`config.mk`:
```
export PLATFORM = ihp-sg13g2
export DESIGN_NAME = alu_operand_sequencer
export DESIGN_NICKNAME = d
export VERILOG_FILES = /design/src/rtl/alu_operand_sequencer.sv
export SDC_FILE = /design/constraint.sdc
export NUM_CORES = 1
export LEC_CHECK = 0
export BUFFER_PORTS_ARGS = -buffer_cell sg13g2_buf_4
export CAP_MARGIN = 40
export CORE_ASPECT_RATIO = 0.5
export CORE_MARGIN = 20
export CORE_UTILIZATION = 61
export CTS_BUF_LIST = sg13g2_buf_8
export DETAILED_ROUTE_END_ITERATION = 16
export GPL_ROUTABILITY_DRIVEN = 0
export MAX_ROUTING_LAYER = Metal4
export PLACE_DENSITY = 0.82
export RECOVER_POWER = 50
export SETUP_SLACK_MARGIN = 0.1
export SYNTH_ARGS = -nofsm -noshare
export SYNTH_HDL_FRONTEND = slang
export SYNTH_SLANG_ARGS = --single-unit
```
`constraint.sdc`:
```
create_clock -name clk -period 1.54 [get_ports clk]
set_clock_uncertainty 0.2 [all_clocks]
set_input_delay 0.077 -clock clk [delete_from_list [all_inputs] [get_ports clk]]
set_output_delay 0.077 -clock clk [all_outputs]
set_load 0.01 [all_outputs]
```
`src/rtl/alu_operand_sequencer.sv`:
```
// alu_operand_sequencer
//   Sequencing stage in front of a combinational ALU. Holds a small register
//   file, accepts one instruction at a time over a valid/ready handshake,
//   presents registered operands to the ALU, captures its result and writes
//   it back. A load-immediate command seeds a register without the ALU.
//
// Ports
//   clk, rst                 clock, synchronous active-high reset
//   instr_valid/instr_ready  instruction handshake (ready only while idle)
//   instr_cmd                bit2=1 load immediate, else ALU op_sel=cmd[1:0]
//   instr_rd/rs/rt           destination / operand A / operand B indices
//   instr_imm                immediate value for loads
//   alu_data_a/b, alu_op_sel registered drive to the ALU
//   alu_out, alu_zero        ALU result and zero indication
//   result, zero_flag        last written value / zero of last ALU op
//   done                     one-cycle completion pulse after writeback
//   dbg_addr, dbg_data       combinational register file read port
module alu_operand_sequencer #(
  parameter int NREGS = 8,
  parameter int WIDTH = 16
) (
  input  logic             clk,
  input  logic             rst,
  input  logic             instr_valid,
  output logic             instr_ready,
  input  logic [2:0]       instr_cmd,
  input  logic [2:0]       instr_rd,
  input  logic [2:0]       instr_rs,
  input  logic [2:0]       instr_rt,
  input  logic [WIDTH-1:0] instr_imm,
  output logic [WIDTH-1:0] alu_data_a,
  output logic [WIDTH-1:0] alu_data_b,
  output logic [1:0]       alu_op_sel,
  input  logic [WIDTH-1:0] alu_out,
  input  logic             alu_zero,
  output logic [WIDTH-1:0] result,
  output logic             zero_flag,
  output logic             done,
  input  logic [2:0]       dbg_addr,
  output logic [WIDTH-1:0] dbg_data
);

  typedef enum logic [1:0] {IDLE, READ, EXEC, WB} state_t;

  state_t           state_reg, state_next;
  logic [2:0]       cmd_reg, rd_reg, rs_reg, rt_reg;
  logic [WIDTH-1:0] imm_reg;
  logic [WIDTH-1:0] alu_res_reg;
  logic [WIDTH-1:0] regs [NREGS];
  logic             accept;
  logic [WIDTH-1:0] wb_value;

  assign instr_ready = (state_reg == IDLE);
  assign accept      = instr_ready && instr_valid;
  // Loads bypass the ALU entirely, so the writeback source is chosen by cmd.
  assign wb_value    = cmd_reg[2] ? imm_reg : alu_res_reg;
  assign dbg_data    = regs[dbg_addr];

  always_ff @(posedge clk) begin
    if (rst) begin
      state_reg <= IDLE;
    end else begin
      state_reg <= state_next;
    end
  end

  always_comb begin
    state_next = state_reg;
    case (state_reg)
      IDLE:    if (instr_valid) state_next = instr_cmd[2] ? WB : READ;
      READ:    state_next = EXEC;
      EXEC:    state_next = WB;
      WB:      state_next = IDLE;
      default: state_next = IDLE;
    endcase
  end

  // Instruction fields are captured once at accept; instr_* is don't-care
  // for the rest of the operation.
  always_ff @(posedge clk) begin
    if (rst) begin
      cmd_reg <= '0;
      rd_reg  <= '0;
      rs_reg  <= '0;
      rt_reg  <= '0;
      imm_reg <= '0;
    end else if (accept) begin
      cmd_reg <= instr_cmd;
      rd_reg  <= instr_rd;
      rs_reg  <= instr_rs;
      rt_reg  <= instr_rt;
      imm_reg <= instr_imm;
    end
  end

  always_ff @(posedge clk) begin
    if (rst) begin
      alu_data_a  <= '0;
      alu_data_b  <= '0;
      alu_op_sel  <= '0;
      alu_res_reg <= '0;
      zero_flag   <= 1'b0;
      result      <= '0;
      done        <= 1'b0;
    end else begin
      // done follows the writeback cycle by exactly one clock.
      done <= (state_reg == WB);
      if (state_reg == READ) begin
        alu_data_a <= regs[rs_reg];
        alu_data_b <= regs[rt_reg];
        alu_op_sel <= cmd_reg[1:0];
      end
      // Operands have been stable for a full cycle by the time EXEC ends.
      if (state_reg == EXEC) begin
        alu_res_reg <= alu_out;
        zero_flag   <= alu_zero;
      end
      if (state_reg == WB) begin
        result <= wb_value;
      end
    end
  end

  // One flop row per register; operands were already latched in READ, so a
  // destination equal to a source needs no special handling.
  for (genvar gi = 0; gi < NREGS; gi++) begin : g_regs
    always_ff @(posedge clk) begin
      if (rst) begin
        regs[gi] <= '0;
      end else if ((state_reg == WB) && (rd_reg == 3'(gi))) begin
        regs[gi] <= wb_value;
      end
    end
  end

endmodule

```
==> results_dict.tcl, run 1 <==
set metrics [dict create \
    num_rows 35 \
    setup_tns_final_ns 0 \
    routed-via-count 11400 \
    maxClockFrequency_mhz 686 \
    finalWirelength_mm 53.7 \
    layoutNonFillerInstCount 1877 \
    clk_transition_reported_paths_ns 0.03 \
    floorplan.initialDensity_pct 63.4 \
    cts_tree "done" \
    hpwl_mm 40.9 \
    viasPerCell 6.05 \
    register_with_the_highest_flop_count "regs" \
    grt_pass1_wl_mm 81.4 \
    worst-endpoint-arrival_ns 1.18 \
    htree_levels 3 \
    crit_type "primary input to primary output" \
    syn_inst 1367 \
    drv_fanout 0 \
    crit_path_top_delay_cell "sg13g2_mux4_1" \
    layout_nets 1926 \
    final-hold-violation-count 0 \
    worst_pin_slew_ns 0.387 \
    post-place-cells 1784 \
    worstPathCellList "buf_1 -> buf_2 -> mux4_1 -> mux2_1 -> dlygate4sd2_1" \
    io_buffers 119 \
    drive_above_1_share_pct 11.2 \
    cp_data_required_time_ns 1.26 \
    critical_path.max_stage_delay_ns 0.29 \
    rsz0062_at_grt "yes" \
    cts_sinks 226 \
    x_dimension_of_the_die_um 315 \
    synthesis_warnings 1 \
    run_status "completed" \
    synth_area_per_cell_um2 16.8 \
    yosys_register_bits 226 \
    cap_violations 0 \
    critPathTopFamily "buffers and inverters" \
    max-clock-path-buffers 3 \
    finalCritPeriodShare_pct 94.7 \
    total_leakage_power_nw 657 \
    detail-route-antenna-nets 0 \
    first_pass_iters 4 \
    clock-root-buffer "sg13g2_buf_8" \
    crit_path_end_kind "primary output" \
    max-vdd-ir-drop_v 0.00898 \
    numCtsBuffers 38 \
    setup_violations 0 \
    track_usage_pct 17.3 \
    netlist-cell-type-count 22 \
    timing_max_transition_violations_final 0 \
    min_period_ns 1.46 \
    io-pin-count 120 \
    relSlewSlack_pct 84.6 \
    startpoint_type "primary input" \
    ys.flop_type "sg13g2_dfrbpq_1" \
    hold_path_class "primary input to flop" \
    largest_register_ffs 128 \
    powerDensity_nw_per_um2 457 \
    wl_per_cell_um 28.6 \
    grt_start_max_net_pins 9 \
    layout_commonest_cell "sg13g2_nand2_1" \
    layout_common_cells "sg13g2_nand2_1 (330), sg13g2_o21ai_1 (288), sg13g2_tiehi (226), sg13g2_dfrbpq_1 (225), sg13g2_buf_1 (168)" \
    timing.critical_path.buf_inv 3 \
    dieHeight_um 177 \
    drc_errors 0 \
    design.die.area_um2 55800 \
    drt_first_iter_violations 756 \
    syn_area_um2 23000 \
    yosysSeqAreaShare_pct 48.1 \
    areaGrowthSynthToFinish_pct 25.1 \
    critical_path.max_fanout 8 \
    antenna_cells_inserted 0 \
    vias_in_the_first_global_route 11400 \
    worst_skew_pair.late_latency_ns 0.28 \
    grt_antenna_before_repair 0 \
    nWellTaps 0 \
    core_area_um2 36300 \
    global_route.overflow_total 0 \
]
-- cell usage after synthesis, types with 2 or more instances --
| library cell | count | area [um2] |
|---|---|---|
| sg13g2_buf_1 | 96 | 697 |
| sg13g2_inv_1 | 20 | 109 |
| sg13g2_a22oi_1 | 16 | 174 |
| sg13g2_nor3_2 | 6 | 98.0 |
| sg13g2_nor4_2 | 2 | 43.5 |
| sg13g2_nor2_1 | 2 | 14.5 |
| sg13g2_nand2_2 | 23 | 250 |
| sg13g2_buf_8 | 9 | 212 |
| sg13g2_mux4_1 | 64 | 2440 |
| sg13g2_a21oi_1 | 81 | 735 |
| sg13g2_dfrbpq_1 | 226 | 11100 |
| sg13g2_nand2b_1 | 132 | 1200 |
| sg13g2_buf_2 | 33 | 299 |
| sg13g2_mux2_1 | 32 | 581 |
| sg13g2_o21ai_1 | 288 | 2610 |
| sg13g2_nand2_1 | 330 | 2400 |
| sg13g2_nor2b_1 | 2 | 18.1 |
-- layer usage --
metal / GRT usage, % / vias to the layer above / wire, um
Metal5: - / - / 0
Metal4: 0.140 / 0 / 2310
Metal3: 20.4 / 397 / 24500
Metal2: 30.3 / 5256 / 26900
Metal1: - / 5703 / -
-- final timing paths --
path                start           end  slack (ns)  cells past startpoint
max reg2reg  state_reg[1]   regs[5][10]        0.14                      7
min reg2reg    cmd_reg[0]    cmd_reg[0]        0.10                      2
min                   rst    result[13]        0.06                      5
max           dbg_addr[2]  dbg_data[10]        0.08                      5
-- cell families after synthesis --
logic type | after synthesis | share of synthesized area [%]
buf+inv | 159 | 5.79
flops | 226 | 48.1
mux | 96 | 13.1
compound gates | 385 | 15.3
other cells | 1 | 0.0316
simple gates | 500 | 17.6
-- tightest hold or removal path: cells and delay by family --
family / cells / cell delay (ns)
AO/OA/AOI/OAI: 1 / 0.10
AND/OR/NAND/NOR: 1 / 0.10
buffers and inverters: 3 / 0.23
-- area by class of cell --
type,count,area [um2]
repair buffers,382,4370
flip-flops and latches,226,11100
inverters,20,111
fillers,1436,7490
clock buffers,41,967
clock inverters,1,18.1
tie cells,226,1640
multi-input cells,981,10600
-- per-stage QoR --
| step | power, mW | instance area [um2] | hold slack (ns) | util, % | setup WS (ns) |
|---|---|---|---|---|---|
| 2_1_floorplan | 9.12 | 24600 | -0.0172 | - | 0.247 |
| 3_3_place_gp | 9.59 | 27200 | 0.0490 | 74.9 | 0.126 |
| 3_5_place_dp | 9.62 | 27200 | 0.0466 | 74.9 | 0.0615 |
| 4_1_cts | 13.1 | 28900 | 0.00126 | 79.8 | 0.101 |
| 5_1_grt | 13.5 | 28800 | 0.0490 | 79.3 | 0.0481 |
| 6_report | 13.1 | 28800 | 0.0586 | 79.3 | 0.0818 |
-- power breakdown --
| group | internal (mW) | switching, mW | total [mW] |
|---|---|---|---|
| clock network | 1.98 | 1.53 | 3.51 |
| logic | 0.694 | 0.698 | 1.39 |
| registers | 8.14 | 0.0918 | 8.24 |
-- repair_timing --
item	CTS	global route
endpoints found under the hold margin	52	0
setup buffers	1	3
gates resized for setup	0	25
pin swaps	1	1
hold buffers	47	0
setup endpoints to repair	10	102
Note: power is estimated with default switching activity, not from simulation.
==> inputs of run 2 (changes only) <==
--- a/config.mk
+++ b/config.mk
@@ -10,7 +10,7 @@
 export CORE_ASPECT_RATIO = 0.5
 export CORE_MARGIN = 20
 export CORE_UTILIZATION = 61
-export CTS_BUF_LIST = sg13g2_buf_8
+export CTS_BUF_LIST = sg13g2_buf_4
 export DETAILED_ROUTE_END_ITERATION = 16
 export GPL_ROUTABILITY_DRIVEN = 0
 export MAX_ROUTING_LAYER = Metal4
==> run 2 against run 1 <==
Against the previous run:
- register-to-register slack got worse by 0.04 ns
- cell count rose by 1.6%
- worst setup slack improved by 0.019 ns
- first-iteration DRC count rose by 2.1%
- critical path depth fell by 2
- clock power fell by 25%
- power fell by 6.8%
- via count fell by 0.22%
- sequential share of layout area rose by 0.21 points
- die area did not move
- global-route usage fell by 0.26 points
==> results_dict.tcl, run 2 (synthesis results as in run 1) <==
set metrics [dict create \
    critical_path.max_fanout 7 \
    io-pin-count 120 \
    worst_pin_slew_ns 0.368 \
    areaGrowthSynthToFinish_pct 24.7 \
    final-hold-violation-count 0 \
    critPathTopFamily "flip-flops" \
    htree_levels 3 \
    viasPerCell 5.94 \
    max-vdd-ir-drop_v 0.0117 \
    layout_commonest_cell "sg13g2_nand2_1" \
    first_pass_iters 5 \
    detail-route-antenna-nets 0 \
    io_buffers 119 \
    cts_sinks 226 \
    setup_violations 0 \
    numCtsBuffers 43 \
    post-place-cells 1784 \
    timing.critical_path.buf_inv 1 \
    wl_per_cell_um 27.9 \
    worst-endpoint-arrival_ns 1.50 \
    worst-path-stages 3 \
    max-clock-path-buffers 3 \
    startpoint_type "flop" \
    drt_first_iter_violations 772 \
    cap_violations 0 \
    reg2regPathDepth 3 \
    metal4_wire_length_mm 2.26 \
    run_status "completed" \
    design.die.area_um2 55800 \
    drc_errors 0 \
    num_rows 35 \
    wirelength_metal2_mm 26.7 \
    finalWirelength_mm 53.2 \
    grt_start_max_net_pins 9 \
    maxClockFrequency_mhz 695 \
    rsz0062_at_grt "no" \
    setup_tns_final_ns 0 \
    drive_above_1_share_pct 12.9 \
    hold_depth 4 \
    crit_path_end_kind "flop" \
    dieHeight_um 177 \
    relSlewSlack_pct 85.3 \
    finalCritPeriodShare_pct 93.5 \
    timing_max_transition_violations_final 0 \
    hpwl_mm 40.9 \
    core_area_um2 36300 \
    largest_register_ffs 128 \
    powerDensity_nw_per_um2 427 \
    worst_skew_pair.late_latency_ns 0.40 \
    grt_pass1_wl_mm 80.4 \
    crit_path_top_delay_cell "sg13g2_dfrbpq_1" \
    drv_fanout 0 \
    track_usage_pct 17.0 \
    x_dimension_of_the_die_um 315 \
    floorplan.initialDensity_pct 63.4 \
    vias_in_the_first_global_route 11300 \
    layoutNonFillerInstCount 1907 \
    worstPathCellList "buf_2 -> mux4_1 -> a21oi_1" \
    cp_data_required_time_ns 1.60 \
    register_with_the_highest_flop_count "regs" \
    clk_transition_reported_paths_ns 0.05 \
    total_leakage_power_nw 658 \
    crit_type "flop to flop" \
    nWellTaps 0 \
    min_period_ns 1.44 \
    layout_common_cells "sg13g2_nand2_1 (330), sg13g2_o21ai_1 (288), sg13g2_tiehi (226), sg13g2_dfrbpq_1 (211), sg13g2_buf_1 (169)" \
    clock-root-buffer "sg13g2_buf_4" \
    layout_nets 1935 \
    antenna_cells_inserted 0 \
    dr_wl_metal3_mm 24.3 \
    cts_tree "done" \
    grt_antenna_before_repair 0 \
    hold_path_class "primary input to flop" \
    routed-via-count 11300 \
    top_signal_layer_used "Metal4" \
    critical_path.max_stage_delay_ns 0.42 \
    global_route.overflow_total 0 \
]
[run 2: cell count changes in the layout (fill, tap and decap cells not counted), moves of 3 or more]
cell	change
sg13g2_buf_4	+60
sg13g2_buf_8	-42
sg13g2_dfrbpq_1	-14
sg13g2_dfrbpq_2	+14
sg13g2_inv_1	+12
sg13g2_inv_2	+7
sg13g2_dlygate4sd1_1	-4
sg13g2_mux2_1	-4
sg13g2_mux2_2	+4
sg13g2_nor3_1	+4
sg13g2_nor3_2	-4
sg13g2_buf_2	-3
sg13g2_dlygate4sd2_1	-3
sg13g2_dlygate4sd3_1	+3
[run 2: layout make-up]
type                            instances  area (um2)
Timing Repair Buffer                  386        4430
Sequential cell                       226       11100
Fill cell                            1437        7580
Clock buffer                           49         711
Multi-Input combinational cell        981       10600
Clock inverter                         19         116
Tie cell                              226        1640
Inverter                               20         111
[run 2: through the flow]
stage          hold WS (ns)  worst slack (ns)  instance area (um2)  util, %  power (mW)
6_report             0.0335             0.101                28700     79.1        12.2
2_1_floorplan       -0.0172             0.247                24600        -        9.12
5_1_grt            0.000694            0.0545                28700     79.1        12.5
4_1_cts             0.00517             0.105                28800     79.5        12.2
3_3_place_gp         0.0490             0.126                27200     74.9        9.59
3_5_place_dp         0.0466            0.0615                27200     74.9        9.62
[run 2: power breakdown]
part	total [mW]	switching (mW)	internal, mW
Sequential	8.20	0.0909	8.11
Clock	2.65	1.44	1.22
Combinational	1.39	0.693	0.698
[run 2: path summary, 6_finish.rpt]
check	start	end	slack, ns
min reg2reg	imm_reg[14]	imm_reg[14]	0.10
min	instr_imm[12]	imm_reg[12]	0.03
max reg2reg	rt_reg[0]	alu_data_b[14]	0.10
max	rt_reg[0]	alu_data_b[14]	0.10
[run 2: worst reg2reg max path: cells and delay by family (launching register included)]
family                 cells  stage delay [ns]
AO/OA/AOI/OAI              1             0.09
buffers and inverters      1             0.30
flip-flops                 1             0.42
multiplexers               1             0.31
[run 2: per-layer routing]
metal	GRT usage (%)	vias to the layer above
Metal1	-	5742
Metal2	29.6	5160
Metal3	20.3	429
Metal4	0.125	0
Metal5	-	-
[run 2: repair_timing]
item / in CTS / in global routing
pin swaps: 2 / 0
hold buffers: 48 / 2
setup buffers: 5 / 0
hold endpoints to repair: 88 / 2
gates resized for setup: 1 / 34
setup endpoints to repair: 18 / 81
==> inputs of run 3 (changes only) <==
--- a/config.mk
+++ b/config.mk
@@ -6,7 +6,7 @@
 export NUM_CORES = 1
 export LEC_CHECK = 0
 export BUFFER_PORTS_ARGS = -buffer_cell sg13g2_buf_4
-export CAP_MARGIN = 40
+export CAP_MARGIN = 20
 export CORE_ASPECT_RATIO = 0.5
 export CORE_MARGIN = 20
 export CORE_UTILIZATION = 61
==> constraint.sdc (replaced) <==
create_clock -name clk -period 1.55 [get_ports clk]
set_clock_uncertainty 0.2 [all_clocks]
set_input_delay 0.0775 -clock clk [delete_from_list [all_inputs] [get_ports clk]]
set_output_delay 0.0775 -clock clk [all_outputs]
set_load 0.01 [all_outputs]
==> run 3 against run 2 <==
Against the previous run:
- count of clock-buffer cells in the layout did not move
- sequential power fell by 0.7%
- clock power barely moved
- design area barely moved
- die area did not move
- hold slack improved by 0.0093 ns
- first-iteration DRC count fell by 12%
- non-clock buffer count rose by 3
- sequential share of layout area fell by 0.054 points
- register-to-register slack improved by 0.02 ns
- critical endpoint is now regs[6][7]
- highest routed layer unchanged
==> results_dict.tcl, run 3 (synthesis results as in run 1) <==
set metrics [dict create \
    wirelength_metal2_mm 26.1 \
    startpoint_type "flop" \
    power.clock.fraction_pct 21.6 \
    relSlewSlack_pct 84.1 \
    crit_path_top_delay_cell "sg13g2_dfrbpq_2" \
    layout_commonest_cell "sg13g2_nand2_1" \
    detail-route-antenna-nets 0 \
    power.combinational.fraction_pct 11.3 \
    clock-root-buffer "sg13g2_buf_4" \
    track_usage_pct 17.1 \
    cts_tree "done" \
    timing.critical_path.buf_inv 3 \
    clk_transition_reported_paths_ns 0.05 \
    grt_pass1_wl_mm 81.3 \
    nWellTaps 0 \
    drv_fanout 0 \
    areaGrowthSynthToFinish_pct 24.6 \
    htree_levels 3 \
    power.share.sequential_pct 67.1 \
    setup_violations 0 \
    dr_wl_metal3_mm 24.9 \
    final-hold-violation-count 0 \
    num_rows 35 \
    design.die.area_um2 55800 \
    antenna_cells_inserted 0 \
    max-vdd-ir-drop_v 0.0109 \
    post-place-cells 1783 \
    drt_first_iter_violations 677 \
    worstPathCellList "nand3b_1 -> buf_4 -> nor3_2 -> buf_2 -> buf_1 -> nand2_1 -> o21ai_1" \
    fillCellCount 1442 \
    timing_max_transition_violations_final 0 \
    finalCritPeriodShare_pct 92.4 \
    viasPerCell 5.92 \
    hold_path_class "primary input to flop" \
    grt_start_max_net_pins 9 \
    min_period_ns 1.43 \
    largest_register_ffs 128 \
    run_status "completed" \
    metal4_wire_length_mm 1.67 \
    cap_violations 0 \
    core_area_um2 36300 \
    grt_antenna_before_repair 0 \
    vias_in_the_first_global_route 11500 \
    switching_share_pct 18.1 \
    max-clock-path-buffers 3 \
    critPathTopFamily "buffers and inverters" \
    first_pass_iters 5 \
    numCtsBuffers 43 \
    crit_type "flop to flop" \
    hpwl_mm 40.8 \
    global_route.overflow_total 0 \
    layout_nets 1938 \
    final.hold.worst_slack_ns 0.0428 \
    crit_path_end_kind "flop" \
    power_report.internal_total_mw 9.93 \
    total_leakage_power_nw 662 \
    cp_data_required_time_ns 1.62 \
    layoutNonFillerInstCount 1910 \
    rsz0062_at_grt "yes" \
    netSwitchingPower_mw 2.20 \
    floorplan.initialDensity_pct 63.4 \
    io-pin-count 120 \
    critical_path.max_fanout 8 \
    maxClockFrequency_mhz 698 \
    drc_errors 0 \
    cts_sinks 226 \
    powerDensity_nw_per_um2 423 \
    worst-endpoint-arrival_ns 1.50 \
    worst_pin_slew_ns 0.399 \
    x_dimension_of_the_die_um 315 \
    critical_path.max_stage_delay_ns 0.23 \
    dieHeight_um 177 \
    register_with_the_highest_flop_count "regs" \
    layout_common_cells "sg13g2_nand2_1 (330), sg13g2_o21ai_1 (288), sg13g2_tiehi (226), sg13g2_dfrbpq_1 (223), sg13g2_buf_1 (175)" \
    postLayoutCoreUtil_pct 79.0 \
    wl_per_cell_um 27.6 \
    drive_above_1_share_pct 11.6 \
    io_buffers 119 \
    finalWirelength_mm 52.7 \
    routed-via-count 11300 \
    worst_skew_pair.late_latency_ns 0.39 \
]
[run 3: final cells by class]
cell class / count / area (um2) / area share (%)
Sequential cell: 226 / 11100 / 38.6
Multi-Input combinational cell: 981 / 10600 / 37.0
Timing Repair Buffer: 389 / 4420 / 15.4
Tie cell: 226 / 1640 / 5.72
Clock buffer: 49 / 711 / 2.48
Clock inverter: 19 / 109 / 0.380
Inverter: 20 / 109 / 0.380
[run 3: repair_timing]
item	in CTS	in global routing
setup buffers	3	2
cloned	0	0
hold buffers	52	2
pin swaps	2	3
resized for setup	5	17
endpoints found under the hold margin	69	1
endpoints found under the setup margin	43	44
[run 3: final timing paths]
| kind | start | to | slack, ns | cells past startpoint |
|---|---|---|---|---|
| worst max-delay path | state_reg[1] | regs[6][7] | 0.12 | 7 |
| worst min-delay path | alu_out[10] | alu_res_reg[10] | 0.04 | 4 |
| worst max register to register | state_reg[1] | regs[6][7] | 0.12 | 7 |
| worst min register to register | cmd_reg[0] | alu_op_sel[0] | 0.10 | 2 |
[run 3: power groups by stage]
stage	logic, mW	registers [mW]	clock network [mW]
3_5_place_dp	1.29	8.26	0
6_report	1.37	8.14	2.62
5_1_grt	1.48	8.14	2.84
3_3_place_gp	1.26	8.25	0
4_1_cts	1.38	8.14	2.61
2_1_floorplan	0.839	8.22	0
[run 3: metal layers]
layer,global-route usage (%),vias to the layer above,part of all wire [%]
Metal4,0.0935,0,3.2
Metal5,-,-,0
Metal2,29.1,5216,50
Metal3,20.9,342,47
Metal1,-,5747,-
[run 3: metrics by stage]
| stage | worst slack [ns] | power [mW] | area (um2) | TNS [ns] |
|---|---|---|---|---|
| global route | 0.0459 | 12.5 | 28700 | 0 |
| finish | 0.117 | 12.1 | 28700 | 0 |
| CTS | 0.127 | 12.1 | 28800 | 0 |
| global placement | 0.111 | 9.51 | 27100 | 0 |
| floorplan | 0.257 | 9.06 | 24600 | 0 |
| detailed placement | -0.0325 | 9.55 | 27100 | -0.106 |
[run 3: tightest hold or removal path, cell delays in order]
cell and delay (ns):
sg13g2_dlygate4sd3_1 0.36, sg13g2_buf_4 0.07, sg13g2_nand2_1 0.03, sg13g2_a21oi_1 0.05
